This run uses the ASAP7 PDK with modified .lib files. The gates' delay, capacitance and power values were changed, so the results differ from those of the original ASAP7. The other PDK files (.lef, .gds, wire RC) are unchanged.

`config.mk`:
```
export PLATFORM = asap7
export DESIGN_NAME = de0_input_conditioner
export DESIGN_NICKNAME = d
export VERILOG_FILES = /design/src/rtl/de0_input_conditioner.sv
export SDC_FILE = /design/constraint.sdc
export NUM_CORES = 1
export LEC_CHECK = 0
export BUFFER_PORTS_ARGS = -buffer_cell BUFx2_ASAP7_75t_R
export CORE_ASPECT_RATIO = 0.9
export CORE_MARGIN = 1
export CORE_UTILIZATION = 50
export CORNER = TC
export DETAILED_ROUTE_END_ITERATION = 12
export PLACE_DENSITY = 0.74
export SLEW_MARGIN = 10
export SYNTH_ARGS = -nofsm -noshare
export SYNTH_HDL_FRONTEND = slang
export SYNTH_SLANG_ARGS = --single-unit
export TC_NLDM_LIB_FILES = /design/modified/asap7sc7p5t_AO_RVT_TT_nldm_211120.lib /design/modified/asap7sc7p5t_INVBUF_RVT_TT_nldm_220122.lib /design/modified/asap7sc7p5t_OA_RVT_TT_nldm_211120.lib /design/modified/asap7sc7p5t_SIMPLE_RVT_TT_nldm_211120.lib /design/modified/asap7sc7p5t_SEQ_RVT_TT_nldm_220123.lib
```
`constraint.sdc`:
```
# times in ps, capacitances in fF
create_clock -name clk_clk -period 300 [get_ports clk_clk]
set_clock_uncertainty 10 [all_clocks]
set_input_delay 75 -clock clk_clk [delete_from_list [all_inputs] [get_ports clk_clk]]
set_output_delay 75 -clock clk_clk [all_outputs]
set_load 0.5 [all_outputs]
```
`src/rtl/de0_input_conditioner.sv`:
```
// Push-button conditioner: synchronise, debounce, edge pulses, reset stretch.
// Optional long-press detector enabled by defining DE0_INPUT_LONGPRESS_EN.
//
// Ports:
//   clk_clk       in   clock, all state on rising edge
//   reset_reset_n in   async active-low reset
//   raw_in        in   [NUM_CH] raw buttons (ACTIVE_LOW=1: 0 = pressed)
//   sw_rst_n      in   raw reset switch, 0 requests system reset
//   level_out     out  [NUM_CH] debounced level, 1 = pressed
//   rise_pulse    out  [NUM_CH] one cycle on press
//   fall_pulse    out  [NUM_CH] one cycle on release
//   sys_reset_n   out  stretched, registered active-low reset
//   long_pulse    out  [NUM_CH] one cycle on long press
module de0_input_conditioner #(
   parameter int NUM_CH          = 3,
   parameter int DEBOUNCE_CYCLES = 50000,
   parameter int CNT_W           = 16,
   parameter bit ACTIVE_LOW      = 1'b1,
   parameter int RST_HOLD_CYCLES = 16,
   parameter int LONG_CYCLES     = 50000000
) (
   input  logic              clk_clk,
   input  logic              reset_reset_n,
   input  logic [NUM_CH-1:0] raw_in,
   input  logic              sw_rst_n,
   output logic [NUM_CH-1:0] level_out,
   output logic [NUM_CH-1:0] rise_pulse,
   output logic [NUM_CH-1:0] fall_pulse,
   output logic              sys_reset_n,
   output logic [NUM_CH-1:0] long_pulse
);

   localparam int HW = $clog2(RST_HOLD_CYCLES + 1);
   localparam logic [NUM_CH-1:0] REL = {NUM_CH{ACTIVE_LOW}};

   typedef enum logic {
      HOLD = 1'b0,
      RUN  = 1'b1
   } rst_state_e;

   logic [NUM_CH-1:0]            raw_s1_q, raw_s2_q;
   logic                         sw_s1_q, sw_s2_q;
   logic [NUM_CH-1:0]            pressed;
   logic [NUM_CH-1:0][CNT_W-1:0] db_cnt_q, db_cnt_d;
   logic [NUM_CH-1:0]            level_q, level_d;
   logic [NUM_CH-1:0]            rise_q, fall_q;
   rst_state_e                   state_q, state_d;
   logic [HW-1:0]                hold_q, hold_d;

   // Synchronisers idle at the released level so reset looks like no press.
   always_ff @(posedge clk_clk or negedge reset_reset_n) begin
      if (!reset_reset_n) begin
         raw_s1_q <= REL;
         raw_s2_q <= REL;
         sw_s1_q  <= 1'b1;
         sw_s2_q  <= 1'b1;
      end else begin
         raw_s1_q <= raw_in;
         raw_s2_q <= raw_s1_q;
         sw_s1_q  <= sw_rst_n;
         sw_s2_q  <= sw_s1_q;
      end
   end

   assign pressed = ACTIVE_LOW ? ~raw_s2_q : raw_s2_q;

   // Any sample matching the accepted level wipes the count.
   always_comb begin
      level_d  = level_q;
      db_cnt_d = db_cnt_q;
      for (int i = 0; i < NUM_CH; i++) begin
         if (pressed[i] == level_q[i]) begin
            db_cnt_d[i] = '0;
         end else if (db_cnt_q[i] == CNT_W'(DEBOUNCE_CYCLES - 1)) begin
            level_d[i]  = ~level_q[i];
            db_cnt_d[i] = '0;
         end else begin
            db_cnt_d[i] = db_cnt_q[i] + CNT_W'(1);
         end
      end
   end

   always_ff @(posedge clk_clk or negedge reset_reset_n) begin
      if (!reset_reset_n) begin
         db_cnt_q <= '0;
         level_q  <= '0;
         rise_q   <= '0;
         fall_q   <= '0;
      end else begin
         db_cnt_q <= db_cnt_d;
         level_q  <= level_d;
         rise_q   <= level_d & ~level_q;
         fall_q   <= ~level_d & level_q;
      end
   end

   always_comb begin
      state_d = state_q;
      hold_d  = hold_q;
      unique case (state_q)
         HOLD: begin
            if (!sw_s2_q) begin
               hold_d = '0;
            end else if (hold_q == HW'(RST_HOLD_CYCLES - 1)) begin
               state_d = RUN;
               hold_d  = '0;
            end else begin
               hold_d = hold_q + HW'(1);
            end
         end
         RUN: begin
            if (!sw_s2_q) begin
               state_d = HOLD;
               hold_d  = '0;
            end
         end
         default: begin
            state_d = HOLD;
            hold_d  = '0;
         end
      endcase
   end

   always_ff @(posedge clk_clk or negedge reset_reset_n) begin
      if (!reset_reset_n) begin
         state_q <= HOLD;
         hold_q  <= '0;
      end else begin
         state_q <= state_d;
         hold_q  <= hold_d;
      end
   end

   // RUN encodes as 1, so this is the state flop itself.
   assign sys_reset_n = (state_q == RUN);
   assign level_out   = level_q;
   assign rise_pulse  = rise_q & {NUM_CH{sys_reset_n}};
   assign fall_pulse  = fall_q & {NUM_CH{sys_reset_n}};

`ifdef DE0_INPUT_LONGPRESS_EN
   localparam int LW = $clog2(LONG_CYCLES + 1);

   logic [NUM_CH-1:0][LW-1:0] lp_cnt_q, lp_cnt_d;
   logic [NUM_CH-1:0]         long_q, long_d;

   // Count parks at LONG_CYCLES so a held button fires only once.
   always_comb begin
      lp_cnt_d = lp_cnt_q;
      long_d   = '0;
      for (int i = 0; i < NUM_CH; i++) begin
         if (!level_q[i]) begin
            lp_cnt_d[i] = '0;
         end else if (lp_cnt_q[i] != LW'(LONG_CYCLES)) begin
            lp_cnt_d[i] = lp_cnt_q[i] + LW'(1);
         end
         long_d[i] = level_q[i] &&
                     (lp_cnt_q[i] == LW'(LONG_CYCLES - 1));
      end
   end

   always_ff @(posedge clk_clk or negedge reset_reset_n) begin
      if (!reset_reset_n) begin
         lp_cnt_q <= '0;
         long_q   <= '0;
      end else begin
         lp_cnt_q <= lp_cnt_d;
         long_q   <= long_d;
      end
   end

   assign long_pulse = long_q & {NUM_CH{sys_reset_n}};
`else
   assign long_pulse = '0;
`endif

endmodule

```
`asap7_excerpts/config.mk`:
```
# Some lines of asap7/config.mk
# A value set with ?= is a default, which the design's own settings replace.
export DONT_USE_CELLS          = *x1p*_ASAP7* *xp*_ASAP7*
export DONT_USE_CELLS          += SDF* ICG*
export IO_PLACER_H             ?= M4
export IO_PLACER_V             ?= M5
export PLACE_DENSITY ?= 0.60
export MIN_ROUTING_LAYER       ?= M2
export MIN_CLK_ROUTING_LAYER   ?= M4
export MAX_ROUTING_LAYER       ?= M7
```
`asap7_excerpts/tech.lef`:
```
# Some lines of asap7/lef/asap7_tech_1x_201209.lef
LAYER M1
  TYPE ROUTING ;
  DIRECTION VERTICAL ;
  PITCH 0.036 ;
  WIDTH 0.018 ;
END M1
LAYER M2
  TYPE ROUTING ;
  DIRECTION HORIZONTAL ;
  WIDTH 0.018 ;
  PITCH 0.045 0.036 ;
END M2
LAYER M3
  TYPE ROUTING ;
  DIRECTION VERTICAL ;
  PITCH 0.036 ;
  WIDTH 0.018 ;
END M3
LAYER M4
  TYPE ROUTING ;
  DIRECTION HORIZONTAL ;
  PITCH 0.048 ;
  WIDTH 0.024 ;
END M4
LAYER M5
  TYPE ROUTING ;
  DIRECTION VERTICAL ;
  PITCH 0.048 ;
  WIDTH 0.024 ;
END M5
LAYER M6
  TYPE ROUTING ;
  DIRECTION HORIZONTAL ;
  PITCH 0.064 ;
  WIDTH 0.032 ;
END M6
LAYER M7
  TYPE ROUTING ;
  DIRECTION VERTICAL ;
  PITCH 0.064 ;
  WIDTH 0.032 ;
  TYPE ROUTING ;
  DIRECTION VERTICAL ;
END M7
# Some lines of asap7/lef/asap7sc7p5t_28_R_1x_220121a.lef
SITE asap7sc7p5t
  CLASS CORE ;
  SIZE 0.054 BY 0.270 ;
END asap7sc7p5t
```
`asap7_excerpts/setRC.tcl`:
```
# Some lines of asap7/setRC.tcl
# kohm/um and fF/um, for estimates until the routed wires are extracted.
set_layer_rc -layer M2 -resistance 4.62311E-02 -capacitance 1.84542E-01
set_layer_rc -layer M3 -resistance 3.63251E-02 -capacitance 1.53955E-01
set_layer_rc -layer M4 -resistance 2.03083E-02 -capacitance 1.89434E-01
set_layer_rc -layer M5 -resistance 1.93005E-02 -capacitance 1.71593E-01
set_layer_rc -layer M6 -resistance 1.18619E-02 -capacitance 1.76146E-01
set_layer_rc -layer M7 -resistance 1.25311E-02 -capacitance 1.47030E-01
set_wire_rc -signal -resistance 3.23151E-02 -capacitance 1.73323E-01
set_wire_rc -clock -resistance 5.13971E-02 -capacitance 1.44549E-01
```
`asap7_excerpts/modified/cells.lib`:
```
/* modified .lib: these are not the original PDK's values */
/* An excerpt, not the whole library; the values are the modified ones that the flow read. Cells:
   for some kinds of gate, the type with the most instances after synthesis of the first run. Some
   cells of the worst setup path after synthesis of the first run are included. Delay tables are
   given for some arcs of that path, cut to the rows and columns near its slews and loads. Of an
   arc's conditions, only those that set its delay on the path are kept. The other tables are
   samples, cut to their first index points. All files have the units and conditions of the first.
   Everything else is left out. */
/* /design/modified/asap7sc7p5t_AO_RVT_TT_nldm_211120.lib (modified) */
library (asap7sc7p5t_AO_RVT_TT_nldm_211120) {
  delay_model : table_lookup;
  capacitive_load_unit (1,ff);
  leakage_power_unit : "1pW";
  time_unit : "1ps";
  voltage_unit : "1V";
  nom_voltage : 0.7;
  lu_table_template (delay_template_7x7_x1) {
    variable_1 : input_net_transition;
    variable_2 : total_output_net_capacitance;
  }
  cell (AOI21x1_ASAP7_75t_R) {
    area : 0.11664;
    leakage_power () {
      value : 77.445;
    }
    pin (Y) {
      direction : output;
      function : "(!A1 * !B) + (!A2 * !B)";
      timing () {
        related_pin : "A1";
        timing_sense : negative_unate;
        timing_type : combinational;
        cell_rise (delay_template_7x7_x1) {
          index_1 ("5, 10");
          index_2 ("0.36, 0.72, 1.44");
          values ( \
            "8.55295, 10.1525, 13.2259", \
            "9.85847, 11.4428, 14.5346" \
          );
        }
      }
    }
    pin (A1) {
      direction : input;
      capacitance : 1.05689;
      rise_capacitance : 1.04389;
      fall_capacitance : 1.05689;
    }
    pin (A2) {
      direction : input;
      capacitance : 0.915125;
      rise_capacitance : 0.915125;
      fall_capacitance : 0.914342;
    }
    pin (B) {
      direction : input;
      capacitance : 1.07765;
      rise_capacitance : 1.07765;
      fall_capacitance : 1.07578;
    }
  }
}
/* /design/modified/asap7sc7p5t_INVBUF_RVT_TT_nldm_220122.lib (modified) */
library (asap7sc7p5t_INVBUF_RVT_TT_nldm_211120) {
  lu_table_template (delay_template_7x7_x1) {
    variable_1 : input_net_transition;
    variable_2 : total_output_net_capacitance;
  }
  cell (BUFx2_ASAP7_75t_R) {
    area : 0.0729;
    leakage_power () {
      value : 122.783;
    }
    pin (Y) {
      direction : output;
      function : "A";
    }
    pin (A) {
      direction : input;
      capacitance : 0.448794;
      rise_capacitance : 0.448794;
      fall_capacitance : 0.448753;
    }
  }
  cell (BUFx6f_ASAP7_75t_R) {
    area : 0.1458;
    pin (Y) {
      direction : output;
      function : "A";
      timing () {
        related_pin : "A";
        timing_sense : positive_unate;
        timing_type : combinational;
        cell_fall (delay_template_7x7_x1) {
          index_1 ("10, 20, 40");
          index_2 ("2.88, 5.76");
          values ( \
            "13.4412, 15.1515", \
            "16.1579, 17.844", \
            "20.728, 22.4977" \
          );
        }
      }
    }
    pin (A) {
      direction : input;
      capacitance : 1.01041;
      rise_capacitance : 1.00942;
      fall_capacitance : 1.01041;
    }
  }
  cell (INVx1_ASAP7_75t_R) {
    area : 0.04374;
    leakage_power () {
      value : 48.0893;
    }
    pin (Y) {
      direction : output;
      function : "!A";
      timing () {
        related_pin : "A";
        timing_sense : negative_unate;
        timing_type : combinational;
        cell_rise (delay_template_7x7_x1) {
          index_1 ("5, 10, 20");
          index_2 ("0.72, 1.44, 2.88");
          values ( \
            "8.56487, 12.2032, 19.3136", \
            "10.7872, 14.4037, 21.468", \
            "14.3756, 18.9331, 26.2441" \
          );
        }
      }
    }
    pin (A) {
      direction : input;
      capacitance : 0.768711;
      rise_capacitance : 0.768711;
      fall_capacitance : 0.768362;
    }
  }
}
/* /design/modified/asap7sc7p5t_OA_RVT_TT_nldm_211120.lib (modified) */
library (asap7sc7p5t_OA_RVT_TT_nldm_211120) {
  lu_table_template (delay_template_7x7_x1) {
    variable_1 : input_net_transition;
    variable_2 : total_output_net_capacitance;
  }
  cell (OA211x2_ASAP7_75t_R) {
    area : 0.11664;
    pin (Y) {
      direction : output;
      function : "(A1 * B * C) + (A2 * B * C)";
      timing () {
        related_pin : "C";
        timing_sense : positive_unate;
        timing_type : combinational;
        when : "(A1 * A2 * B)";
        cell_fall (delay_template_7x7_x1) {
          index_1 ("20, 40");
          index_2 ("1.44, 2.88");
          values ( \
            "55.5773, 60.9551", \
            "65.7017, 71.0716" \
          );
        }
      }
    }
    pin (A1) {
      direction : input;
      capacitance : 0.429521;
      rise_capacitance : 0.425148;
      fall_capacitance : 0.429521;
    }
    pin (A2) {
      direction : input;
      capacitance : 0.454879;
      rise_capacitance : 0.454653;
      fall_capacitance : 0.454879;
    }
    pin (B) {
      direction : input;
      capacitance : 0.346555;
      rise_capacitance : 0.346555;
      fall_capacitance : 0.341043;
    }
    pin (C) {
      direction : input;
      capacitance : 0.35592;
      rise_capacitance : 0.35592;
      fall_capacitance : 0.348353;
    }
  }
  cell (OAI21x1_ASAP7_75t_R) {
    area : 0.11664;
    leakage_power () {
      value : 81.2493;
    }
    pin (Y) {
      direction : output;
      function : "(!A1 * !A2) + (!B)";
    }
    pin (A1) {
      direction : input;
      capacitance : 0.978912;
      rise_capacitance : 0.978912;
      fall_capacitance : 0.965404;
    }
    pin (A2) {
      direction : input;
      capacitance : 0.838197;
      rise_capacitance : 0.838197;
      fall_capacitance : 0.838131;
    }
    pin (B) {
      direction : input;
      capacitance : 1.10061;
      rise_capacitance : 1.09872;
      fall_capacitance : 1.10061;
    }
  }
}
/* /design/modified/asap7sc7p5t_SIMPLE_RVT_TT_nldm_211120.lib (modified) */
library (asap7sc7p5t_SIMPLE_RVT_TT_nldm_211120) {
  lu_table_template (delay_template_7x7_x1) {
    variable_1 : input_net_transition;
    variable_2 : total_output_net_capacitance;
  }
  power_lut_template (power_template_7x7_x1) {
    variable_1 : input_transition_time;
    variable_2 : total_output_net_capacitance;
  }
  cell (AND3x1_ASAP7_75t_R) {
    area : 0.08748;
    leakage_power () {
      value : 57.4332;
    }
    pin (Y) {
      direction : output;
      function : "(A * B * C)";
      timing () {
        related_pin : "A";
        timing_sense : positive_unate;
        timing_type : combinational;
        cell_rise (delay_template_7x7_x1) {
          index_1 ("5, 10, 20");
          index_2 ("0.72, 1.44, 2.88");
          values ( \
            "26.7219, 31.3364, 39.2281", \
            "28.3028, 32.975, 40.7761", \
            "31.7994, 36.3373, 44.2152" \
          );
        }
      }
      internal_power () {
        related_pin : "C";
        rise_power (power_template_7x7_x1) {
          index_1 ("5, 10, 20");
          index_2 ("0.72, 1.44");
          values ( \
            "0.0576899, 0.0602064", \
            "0.0557928, 0.058194", \
            "0.052996, 0.0551746" \
          );
        }
      }
    }
    pin (A) {
      direction : input;
      capacitance : 0.619243;
      rise_capacitance : 0.618557;
      fall_capacitance : 0.619243;
    }
    pin (B) {
      direction : input;
      capacitance : 0.580666;
      rise_capacitance : 0.580666;
      fall_capacitance : 0.568156;
    }
    pin (C) {
      direction : input;
      capacitance : 0.579904;
      rise_capacitance : 0.579904;
      fall_capacitance : 0.566241;
    }
  }
  cell (NAND2x1_ASAP7_75t_R) {
    area : 0.08748;
    leakage_power () {
      value : 85.7614;
    }
    pin (Y) {
      direction : output;
      function : "(!A) + (!B)";
      timing () {
        related_pin : "A";
        timing_sense : negative_unate;
        timing_type : combinational;
        cell_rise (delay_template_7x7_x1) {
          index_1 ("5, 10, 20");
          index_2 ("0.72, 1.44, 2.88");
          values ( \
            "11.311, 14.542, 20.8439", \
            "13.1808, 16.5179, 22.7987", \
            "17.1683, 20.4424, 26.801" \
          );
        }
      }
      internal_power () {
        related_pin : "B";
        rise_power (power_template_7x7_x1) {
          index_1 ("5, 10");
          index_2 ("0.72, 1.44");
          values ( \
            "0.0988865, 0.10282", \
            "0.0949962, 0.0980781" \
          );
        }
      }
    }
    pin (A) {
      direction : input;
      capacitance : 1.0595;
      rise_capacitance : 1.0595;
      fall_capacitance : 1.02075;
    }
    pin (B) {
      direction : input;
      capacitance : 1.05965;
      rise_capacitance : 1.05806;
      fall_capacitance : 1.05965;
    }
  }
  cell (NOR2x1_ASAP7_75t_R) {
    area : 0.08748;
    leakage_power () {
      value : 50.8789;
    }
    pin (Y) {
      direction : output;
      function : "(!A * !B)";
      timing () {
        related_pin : "A";
        timing_sense : negative_unate;
        timing_type : combinational;
        cell_rise (delay_template_7x7_x1) {
          index_1 ("5, 10");
          index_2 ("0.72, 1.44, 2.88");
          values ( \
            "7.97669, 10.388, 15.1384", \
            "9.26898, 11.6994, 16.4744" \
          );
        }
      }
    }
    pin (A) {
      direction : input;
      capacitance : 0.981333;
      rise_capacitance : 0.944468;
      fall_capacitance : 0.981333;
    }
    pin (B) {
      direction : input;
      capacitance : 0.996836;
      rise_capacitance : 0.996836;
      fall_capacitance : 0.994416;
    }
  }
  cell (OR4x1_ASAP7_75t_R) {
    area : 0.10206;
    leakage_power () {
      value : 93.2682;
    }
    pin (Y) {
      direction : output;
      function : "(A) + (B) + (C) + (D)";
    }
    pin (A) {
      direction : input;
      capacitance : 0.542519;
      rise_capacitance : 0.542519;
      fall_capacitance : 0.539173;
    }
    pin (B) {
      direction : input;
      capacitance : 0.502188;
      rise_capacitance : 0.492377;
      fall_capacitance : 0.502188;
    }
    pin (C) {
      direction : input;
      capacitance : 0.498477;
      rise_capacitance : 0.488696;
      fall_capacitance : 0.498477;
    }
    pin (D) {
      direction : input;
      capacitance : 0.516181;
      rise_capacitance : 0.504861;
      fall_capacitance : 0.516181;
    }
  }
  cell (OR4x2_ASAP7_75t_R) {
    area : 0.11664;
    pin (Y) {
      direction : output;
      function : "(A) + (B) + (C) + (D)";
      timing () {
        related_pin : "D";
        timing_sense : positive_unate;
        timing_type : combinational;
        cell_fall (delay_template_7x7_x1) {
          index_1 ("20, 40");
          index_2 ("1.44, 2.88");
          values ( \
            "62.8501, 68.9628", \
            "67.2213, 73.3499" \
          );
        }
      }
    }
    pin (A) {
      direction : input;
      capacitance : 0.540769;
      rise_capacitance : 0.540769;
      fall_capacitance : 0.539846;
    }
    pin (B) {
      direction : input;
      capacitance : 0.501935;
      rise_capacitance : 0.491271;
      fall_capacitance : 0.501935;
    }
    pin (C) {
      direction : input;
      capacitance : 0.498975;
      rise_capacitance : 0.48862;
      fall_capacitance : 0.498975;
    }
    pin (D) {
      direction : input;
      capacitance : 0.514822;
      rise_capacitance : 0.503626;
      fall_capacitance : 0.514822;
    }
  }
  cell (TIEHIx1_ASAP7_75t_R) {
    area : 0.04374;
    leakage_power () {
      value : 0.876833;
    }
    pin (H) {
      direction : output;
      function : "1";
    }
  }
  cell (XOR2x2_ASAP7_75t_R) {
    area : 0.16038;
    leakage_power () {
      value : 184.257;
    }
    pin (Y) {
      direction : output;
      function : "(A * !B) + (!A * B)";
      timing () {
        related_pin : "A";
        timing_sense : positive_unate;
        timing_type : combinational;
        when : "!B";
        cell_rise (delay_template_7x7_x1) {
          index_1 ("5, 10, 20");
          index_2 ("1.44, 2.88, 5.76");
          values ( \
            "29.7885, 34.8405, 43.4988", \
            "31.3485, 36.397, 45.0552", \
            "34.241, 39.266, 47.894" \
          );
        }
      }
    }
    pin (A) {
      direction : input;
      capacitance : 1.04975;
      rise_capacitance : 0.956628;
      fall_capacitance : 1.04975;
    }
    pin (B) {
      direction : input;
      capacitance : 1.10812;
      rise_capacitance : 1.10812;
      fall_capacitance : 1.09934;
    }
  }
}
/* /design/modified/asap7sc7p5t_SEQ_RVT_TT_nldm_220123.lib (modified) */
library (asap7sc7p5t_SEQ_RVT_TT_nldm_220123) {
  lu_table_template (delay_template_7x7) {
    variable_1 : input_net_transition;
    variable_2 : total_output_net_capacitance;
  }
  power_lut_template (passive_power_template_7x1) {
    variable_1 : input_transition_time;
  }
  cell (DFFASRHQNx1_ASAP7_75t_R) {
    area : 0.37908;
    leakage_power () {
      value : 167.362;
    }
    pin (QN) {
      direction : output;
      function : "IQN";
      timing () {
        related_pin : "CLK";
        timing_sense : non_unate;
        timing_type : rising_edge;
        cell_fall (delay_template_7x7) {
          index_1 ("5, 10");
          index_2 ("2.88, 5.76");
          values ( \
            "55.1172, 66.1291", \
            "56.5352, 67.5471" \
          );
        }
      }
    }
    pin (CLK) {
      direction : input;
      capacitance : 0.476786;
      rise_capacitance : 0.476786;
      fall_capacitance : 0.474929;
      internal_power () {
        when : "(!D * !RESETN * !SETN * !QN)";
        rise_power (passive_power_template_7x1) {
          index_1 ("5, 10");
          values ( \
            "0.248323, 0.24562" \
          );
        }
      }
    }
    pin (D) {
      direction : input;
      capacitance : 0.578529;
      rise_capacitance : 0.578529;
      fall_capacitance : 0.575518;
    }
    pin (RESETN) {
      direction : input;
      capacitance : 0.761984;
      rise_capacitance : 0.761984;
      fall_capacitance : 0.759444;
    }
    pin (SETN) {
      direction : input;
      capacitance : 1.11183;
      rise_capacitance : 1.10956;
      fall_capacitance : 1.11183;
    }
    ff (IQN,IQNN) {
      clear : "!SETN";
      clocked_on : "CLK";
      next_state : "!D";
      preset : "!RESETN";
    }
  }
}
```
The following results are with the modified .lib, not the original.
# Cells and area after synthesis of the first run, for the excerpt's cell types
[synth_cell_usage]
columns = ["cell", "n", "total_area_um2"]
rows = [
  ["DFFASRHQNx1", 71, 26.915],
  ["AND3x1", 34, 2.974],
  ["NAND2x1", 25, 2.187],
  ["INVx1", 25, 1.094],
  ["BUFx2", 22, 1.604],
  ["OAI21x1", 18, 2.100],
  ["OR4x1", 18, 1.837],
  ["NOR2x1", 11, 0.962],
  ["XOR2x2", 10, 1.604],
  ["AOI21x1", 7, 0.816],
  ["OA211x2", 5, 0.583],
  ["BUFx6f", 1, 0.146],
  ["OR4x2", 1, 0.117],
  ["TIEHIx1", 1, 0.044],
  ["other types (13)", 68, 6.984],
  ["all cells", 317, 49.966],
]

# Cell delays on the worst setup path before layout of the first run
# Ideal clock, no wire load.
[synth_path_start]
path_type = "register to register"
launch_clk_at_ps = 0.0
[synth_arcs]
columns = ["cell", "pins", "edge_in_out", "input_transition_ps", "load_cap_fF", "arc_delay_ps", "out_arrival_ps"]
rows = [
  ["DFFASRHQNx1", "CLK -> QN", "rise -> fall", 0.0, 3.88, 57.5, 57.5],
  ["OR4x2", "D -> Y", "fall -> fall", 36.5, 2.59, 71.3, 128.9],
  ["OR5x1", "C -> Y", "fall -> fall", 28.0, 1.35, 67.2, 196.1],
  ["OA21x2", "A2 -> Y", "fall -> fall", 27.4, 4.00, 47.8, 243.8],
  ["OA211x2", "C -> Y", "fall -> fall", 26.4, 1.01, 57.2, 301.0],
  ["BUFx6f", "A -> Y", "fall -> fall", 18.6, 0.58, 14.4, 315.5],
]
[synth_capture]
arrival_time_ps = 315.5
required_ps = 284.2
setup_slack_ps = -31.3

The following results are with the modified .lib, not the original.
==> flow_summary.toml, run 1 <==
[status]
status = "completed"

[route]
vias_per_cell = 6.522
avgRoutedWirePerCell_um = 1.603
drc = 0
vias = 3300
drt_iter0_markers = 102
routed_wl_um = 811
detail_route.first_pass.iterations = 3
ant_nets = 0

[sta]
rsz0062_at_grt = "no"
setup_ws_ps = 6.341
final.min_clock_period_ps = 293.7
finalMaxSlewViolations = 0
max_slew.worst_pin.slew_ps = 129.8
post-route-period-util = 0.9789
setup_viol = 0
max_freq_ghz = 3.405
finalHoldViolCount = 0
relSlewSlack = 0.5942

[job]
drv_cap = 0

[clock_tree]
worstSkewPairLatency_ps = 48
cts.sinks = 71
cts-root-to-sink-buffers = 2
postCtsHoldBufs = 0
clk_pin_slew_ps = 29
cts_root_buf = "BUFx2"
cts_made_buffers = 9
cts_tree = "done"
htreeDepth = 3

[global_route]
grt_max_degree = 35
overflow = 0
grt_usage = 0.07279
grt_pass1_vias = 3099
grt_pass1_wl_mm = 1.381

[placement]
gp_congestion = 0.5350
dp_hpwl_um = 605
dp_slack_ps = 5.802
placed_cells = 489
port_buffers = 15

[min_path]
hold_class = "primary input to register"

[critical_path]
crit_type = "register to register"
critPathArrivalTime_ps = 316
critical_path_required_ps = 322
end_kind = "register"
start_kind = "register"
ff2ff_setup_slack_ps = 6
worstPathMaxFanout = 3

[power_and_ir_drop]
ir_worst_vdd_v = 0.002570
p_leak_nw = 30.71
p_per_area_mw_per_mm2 = 5984

[logic_synthesis]
avgSynthCellArea_um2 = 0.1576
syn_area_um2 = 49.97
synth_top_area_share = 0.5387
synth-seq-cells = 71
netlist_instances = 317
synthDistinctLibCells = 27
synthTopCellsByArea = "DFFASRHQNx1 54%, AND3x1 6.0%, NAND2x1 4.4%"
yosysWarnings = 1
yosys.area.top_type = "DFFASRHQNx1"
ys_seq_area_frac = 0.5387

[floorplan]
die_y_um = 11.48
die_w_um = 12.54
ios = 19
core_area_um2 = 96.17
dieArea_um2 = 144.0
start_util = 0.5196
row_count = 34

[final_layout]
layout-area-overhead-vs-synth_pct = 19.00
drive_above_1_share = 0.2694
fin_nets = 439
final_cell_mix = "71 x DFFASRHQNx1, 71 x TIEHIx1, 41 x BUFx3"
final_util = 0.6183
num_antenna_cells = 0
fin_cells = 506
==> flip-flops by register name, summed over array words and instances (netlist names) <==
name / cells
sw_s2_q: 1
level_out: 3
raw_s2_q: 3
sys_reset_n: 1
raw_s1_q: 3
sw_s1_q: 1
hold_q: 5
fall_q: 3
db_cnt_q: 48
rise_q: 3
==> where the power goes <==
| group | internal [W] | total (W) | switching (W) |
|---|---|---|---|
| clock | 0.0000517 | 0.000159 | 0.000107 |
| sequential | 0.000158 | 0.000162 | 0.00000404 |
| combinational | 0.0000109 | 0.0000351 | 0.0000242 |
==> critical path: stages, from the launching register on <==
cell,delay [ps]
DFFASRHQNx1,53
OR5x1,76
OR4x1,64
XOR2x2,51
AND2x2,26
==> cells by family after synthesis <==
group                     synth area share
DFF                                 0.5387
buffers and inverters              0.05690
AOI/OAI and AO/OA                  0.08842
other                             0.001751
and+or+nand+nor                     0.2725
xor gates and xnor gates           0.04173
==> cell usage after synthesis, drive strengths merged <==
library cell  instances
AOI21                 7
NOR3                  3
AO21                  2
AO31                  1
OAI21                18
XOR2                 10
TIEHI                 1
NAND2                25
OA211                 5
TIELO                 1
OA21                  5
OR2                   7
OR4                  19
INV                  25
DFFASRHQN            71
AND4                  4
OR3                  17
OR5                   7
NOR2                 11
AND5                  5
AND2                 13
BUF                  23
AND3                 34
XNOR2                 3
==> what timing repair did <==
item,in CTS,in global routing
setup buffers,0,1
setup endpoints to repair,0,3
endpoints found under the hold margin,0,0
gates resized for setup,0,0
==> final cells by class <==
type	count	area, µm²
clock buffer	10	0.9769
clock inverter	6	0.4520
fill	481	36.71
inverter	25	1.094
multi-input combinational	196	20.12
sequential	71	26.91
tap	68	1.983
tie	74	3.237
timing repair buffer	56	4.680
==> path summary, 6_finish.rpt <==
check | from | depth (start not counted) | end
setup / recovery | db_cnt_q[1] | 4 | db_cnt_q[9]
hold / removal | raw_in[2] | 1 | raw_s1_q[2]
setup reg to reg | db_cnt_q[1] | 4 | db_cnt_q[9]
hold reg to reg | raw_s1_q[1] | 1 | raw_s2_q[1]
max in group asynchronous | reset_reset_n | 2 | db_cnt_q[38]
min in group asynchronous | reset_reset_n | 1 | db_cnt_q[28]
==> layer usage <==
metal / global-route usage / wire [µm] / up-vias / part of all wire
M7: 0 / 0 / - / 0
M4: 0.02311 / 69 / 21 / 0.085
M5: 0.02006 / 19 / 0 / 0.023
M1: - / - / 1242 / -
M3: 0.1485 / 425 / 181 / 0.52
M2: 0.1654 / 297 / 1856 / 0.37
M6: 0 / 0 / 0 / 0
==> through the flow <==
| step | instance area, µm² | hold WS [ps] | setup TNS [ps] | total power (W) |
|---|---|---|---|---|
| 2_1_floorplan | 53.23 | 32.03 | -27.80 | 0.0001902 |
| 3_3_place_gp | 57.94 | 33.30 | 0 | 0.0002014 |
| 3_5_place_dp | 57.94 | 33.76 | 0 | 0.0002021 |
| 4_1_cts | 59.37 | 12.38 | 0 | 0.0003581 |
| 5_1_grt | 59.46 | 9.690 | 0 | 0.0003685 |
| 6_report | 59.46 | 13.62 | 0 | 0.0003558 |
(Power assumes the default switching activity.)
==> inputs of run 2 (changes only) <==
Settings changed: CELL_PAD_IN_SITES_DETAIL_PLACEMENT set to 0, CELL_PAD_IN_SITES_GLOBAL_PLACEMENT set to 2, CORE_UTILIZATION 50 to 39, PLACE_DENSITY 0.74 to 0.79.
The following results are with the modified .lib, not the original.
==> run 2 against run 1 <==
- die area is 23% higher
- total power is 7.1% higher
- sequential share of layout area shrank 0.77 points
- via count is 1.6% lower
- largest power group is now the clock network
- register-to-register slack gained 2 ps
- critical path type unchanged
- sequential cell count unchanged
- non-clock buffer count up 5
- wire length up 6.7%
- maximum frequency rose by 0.83%
==> flow_summary.toml, run 2 (synthesis results as in run 1) <==
[floorplan]
core_area_um2 = 125.1
dieArea_um2 = 177.5
row_count = 39
die_w_um = 13.93
start_util = 0.3994
ios = 19
die_y_um = 12.74

[clock_tree]
cts.sinks = 71
cts_made_buffers = 9
cts_tree = "done"
cts_root_buf = "BUFx4"
cts_resized = 0
postCtsSetupRepairBufs = 0
cts-root-to-sink-buffers = 2
postCtsHoldBufs = 0
worstSkewPairLatency_ps = 47
htreeDepth = 3
clk_pin_slew_ps = 19

[power_and_ir_drop]
sw_frac_of_total = 0.3629
power_w = 0.0003810
p_clk_frac = 0.478
power.switching_w = 0.0001383
pwr-share-comb = 0.095
p_leak_nw = 31.82
internal_power_w = 0.0002427
power_frac_seq = 0.427
p_per_area_mw_per_mm2 = 6298
ir_worst_vdd_v = 0.001797

[placement]
dp_hpwl_um = 636.4
port_buffers = 15
gp_congestion = 0.5269

[status]
status = "completed"

[global_route]
grt_pass1_wl_mm = 1.450
grt_usage = 0.06359
overflow = 0
grt_pass1_vias = 3183
grt_max_degree = 31

[critical_path]
crit_type = "register to register"
critical_path_required_ps = 322
worstPathMaxFanout = 5
end_kind = "register"
start_kind = "register"
critPathArrivalTime_ps = 314

[sta]
rsz0062_at_grt = "no"
final.min_clock_period_ps = 291.2
post-route-period-util = 0.9708
setup_viol = 0
max_freq_ghz = 3.433
relSlewSlack = 0.6475
hold_slack_ps = 16.79
finalMaxSlewViolations = 0
finalHoldViolCount = 0
max_slew.worst_pin.slew_ps = 112.8

[min_path]
hold_class = "primary input to register"

[final_layout]
final_cell_mix = "71 x DFFASRHQNx1, 71 x TIEHIx1, 45 x BUFx3"
layout-area-overhead-vs-synth_pct = 21.07
largest_register_ffs = 48
fin_nets = 444
final_util = 0.4836
regMostFlops = "db_cnt_q"
drive_above_1_share = 0.2777
num_antenna_cells = 0
top_regs = "db_cnt_q x48, hold_q x5"

[route]
vias_per_cell = 6.230
m2Wirelength_um = 360
routed_wl_um = 865
dr_wl_m4_um = 58
drc = 0
avgRoutedWirePerCell_um = 1.660
wl_m3_um = 426
vias = 3246
detail_route.first_pass.iterations = 3
ant_nets = 0
drt_iter0_markers = 66

[job]
drv_cap = 0
[run 2: cell count changes in the layout (fill, tap and decap cells not counted)]
cell    delta
BUFx2      -9
BUFx3      +4
BUFx4      +9
BUFx6f     +1
INVx2      -1
INVx3      +2
INVx5      -1
[run 2: cell type report]
class	instances	area, µm²
clock buffer	10	1.239
clock inverter	6	0.4374
fill	646	64.60
inverter	25	1.094
multi-input combinational	196	20.12
sequential	71	26.91
tap	78	2.274
tie	74	3.237
timing repair buffer	61	5.176
[run 2: stage by stage]
step | setup TNS (ps) | std cells | setup slack, ps | area [µm²]
after floorplan | -27.80 | 389 | -26.54 | 53.23
after global routing | 0 | 521 | 1.762 | 60.49
after detailed placement | 0 | 505 | 10.59 | 58.82
final | 0 | 521 | 8.751 | 60.49
after CTS | 0 | 521 | 9.201 | 60.49
after global placement | 0 | 505 | 14.23 | 58.82
[run 2: final timing paths]
kind | start | to | slack [ps] | depth (start not counted)
worst max-delay path | db_cnt_q[1] | db_cnt_q[9] | 9 | 4
worst min-delay path | raw_in[2] | raw_s1_q[2] | 17 | 1
worst max register to register | db_cnt_q[1] | db_cnt_q[9] | 9 | 4
worst min register to register | raw_s1_q[1] | raw_s2_q[1] | 32 | 1
max in group asynchronous | reset_reset_n | db_cnt_q[46] | 177 | 2
min in group asynchronous | reset_reset_n | db_cnt_q[7] | 35 | 1
[run 2: critical path, stage by stage, from the launching register on]
cell and delay (ps):
DFFASRHQNx1 49, OR5x1 80, OR4x1 64, XOR2x2 50
AND2x2 24
[run 2: power groups by stage]
stage          Sequential, W  Combinational (W)  Clock, W
3_5_place_dp        0.000167          0.0000363         0
2_1_floorplan       0.000167          0.0000229         0
4_1_cts             0.000163          0.0000364  0.000186
5_1_grt             0.000163          0.0000393  0.000195
6_report            0.000163          0.0000364  0.000182
3_3_place_gp        0.000167          0.0000361         0
[run 2: routing by layer]
metal | up-vias | global-route usage | share of wire
M2 | 1842 | 0.1444 | 0.42
M7 | - | 0 | 0
M3 | 131 | 0.1254 | 0.49
M4 | 21 | 0.02216 | 0.067
M1 | 1252 | - | -
M5 | 0 | 0.02109 | 0.023
M6 | 0 | 0 | 0
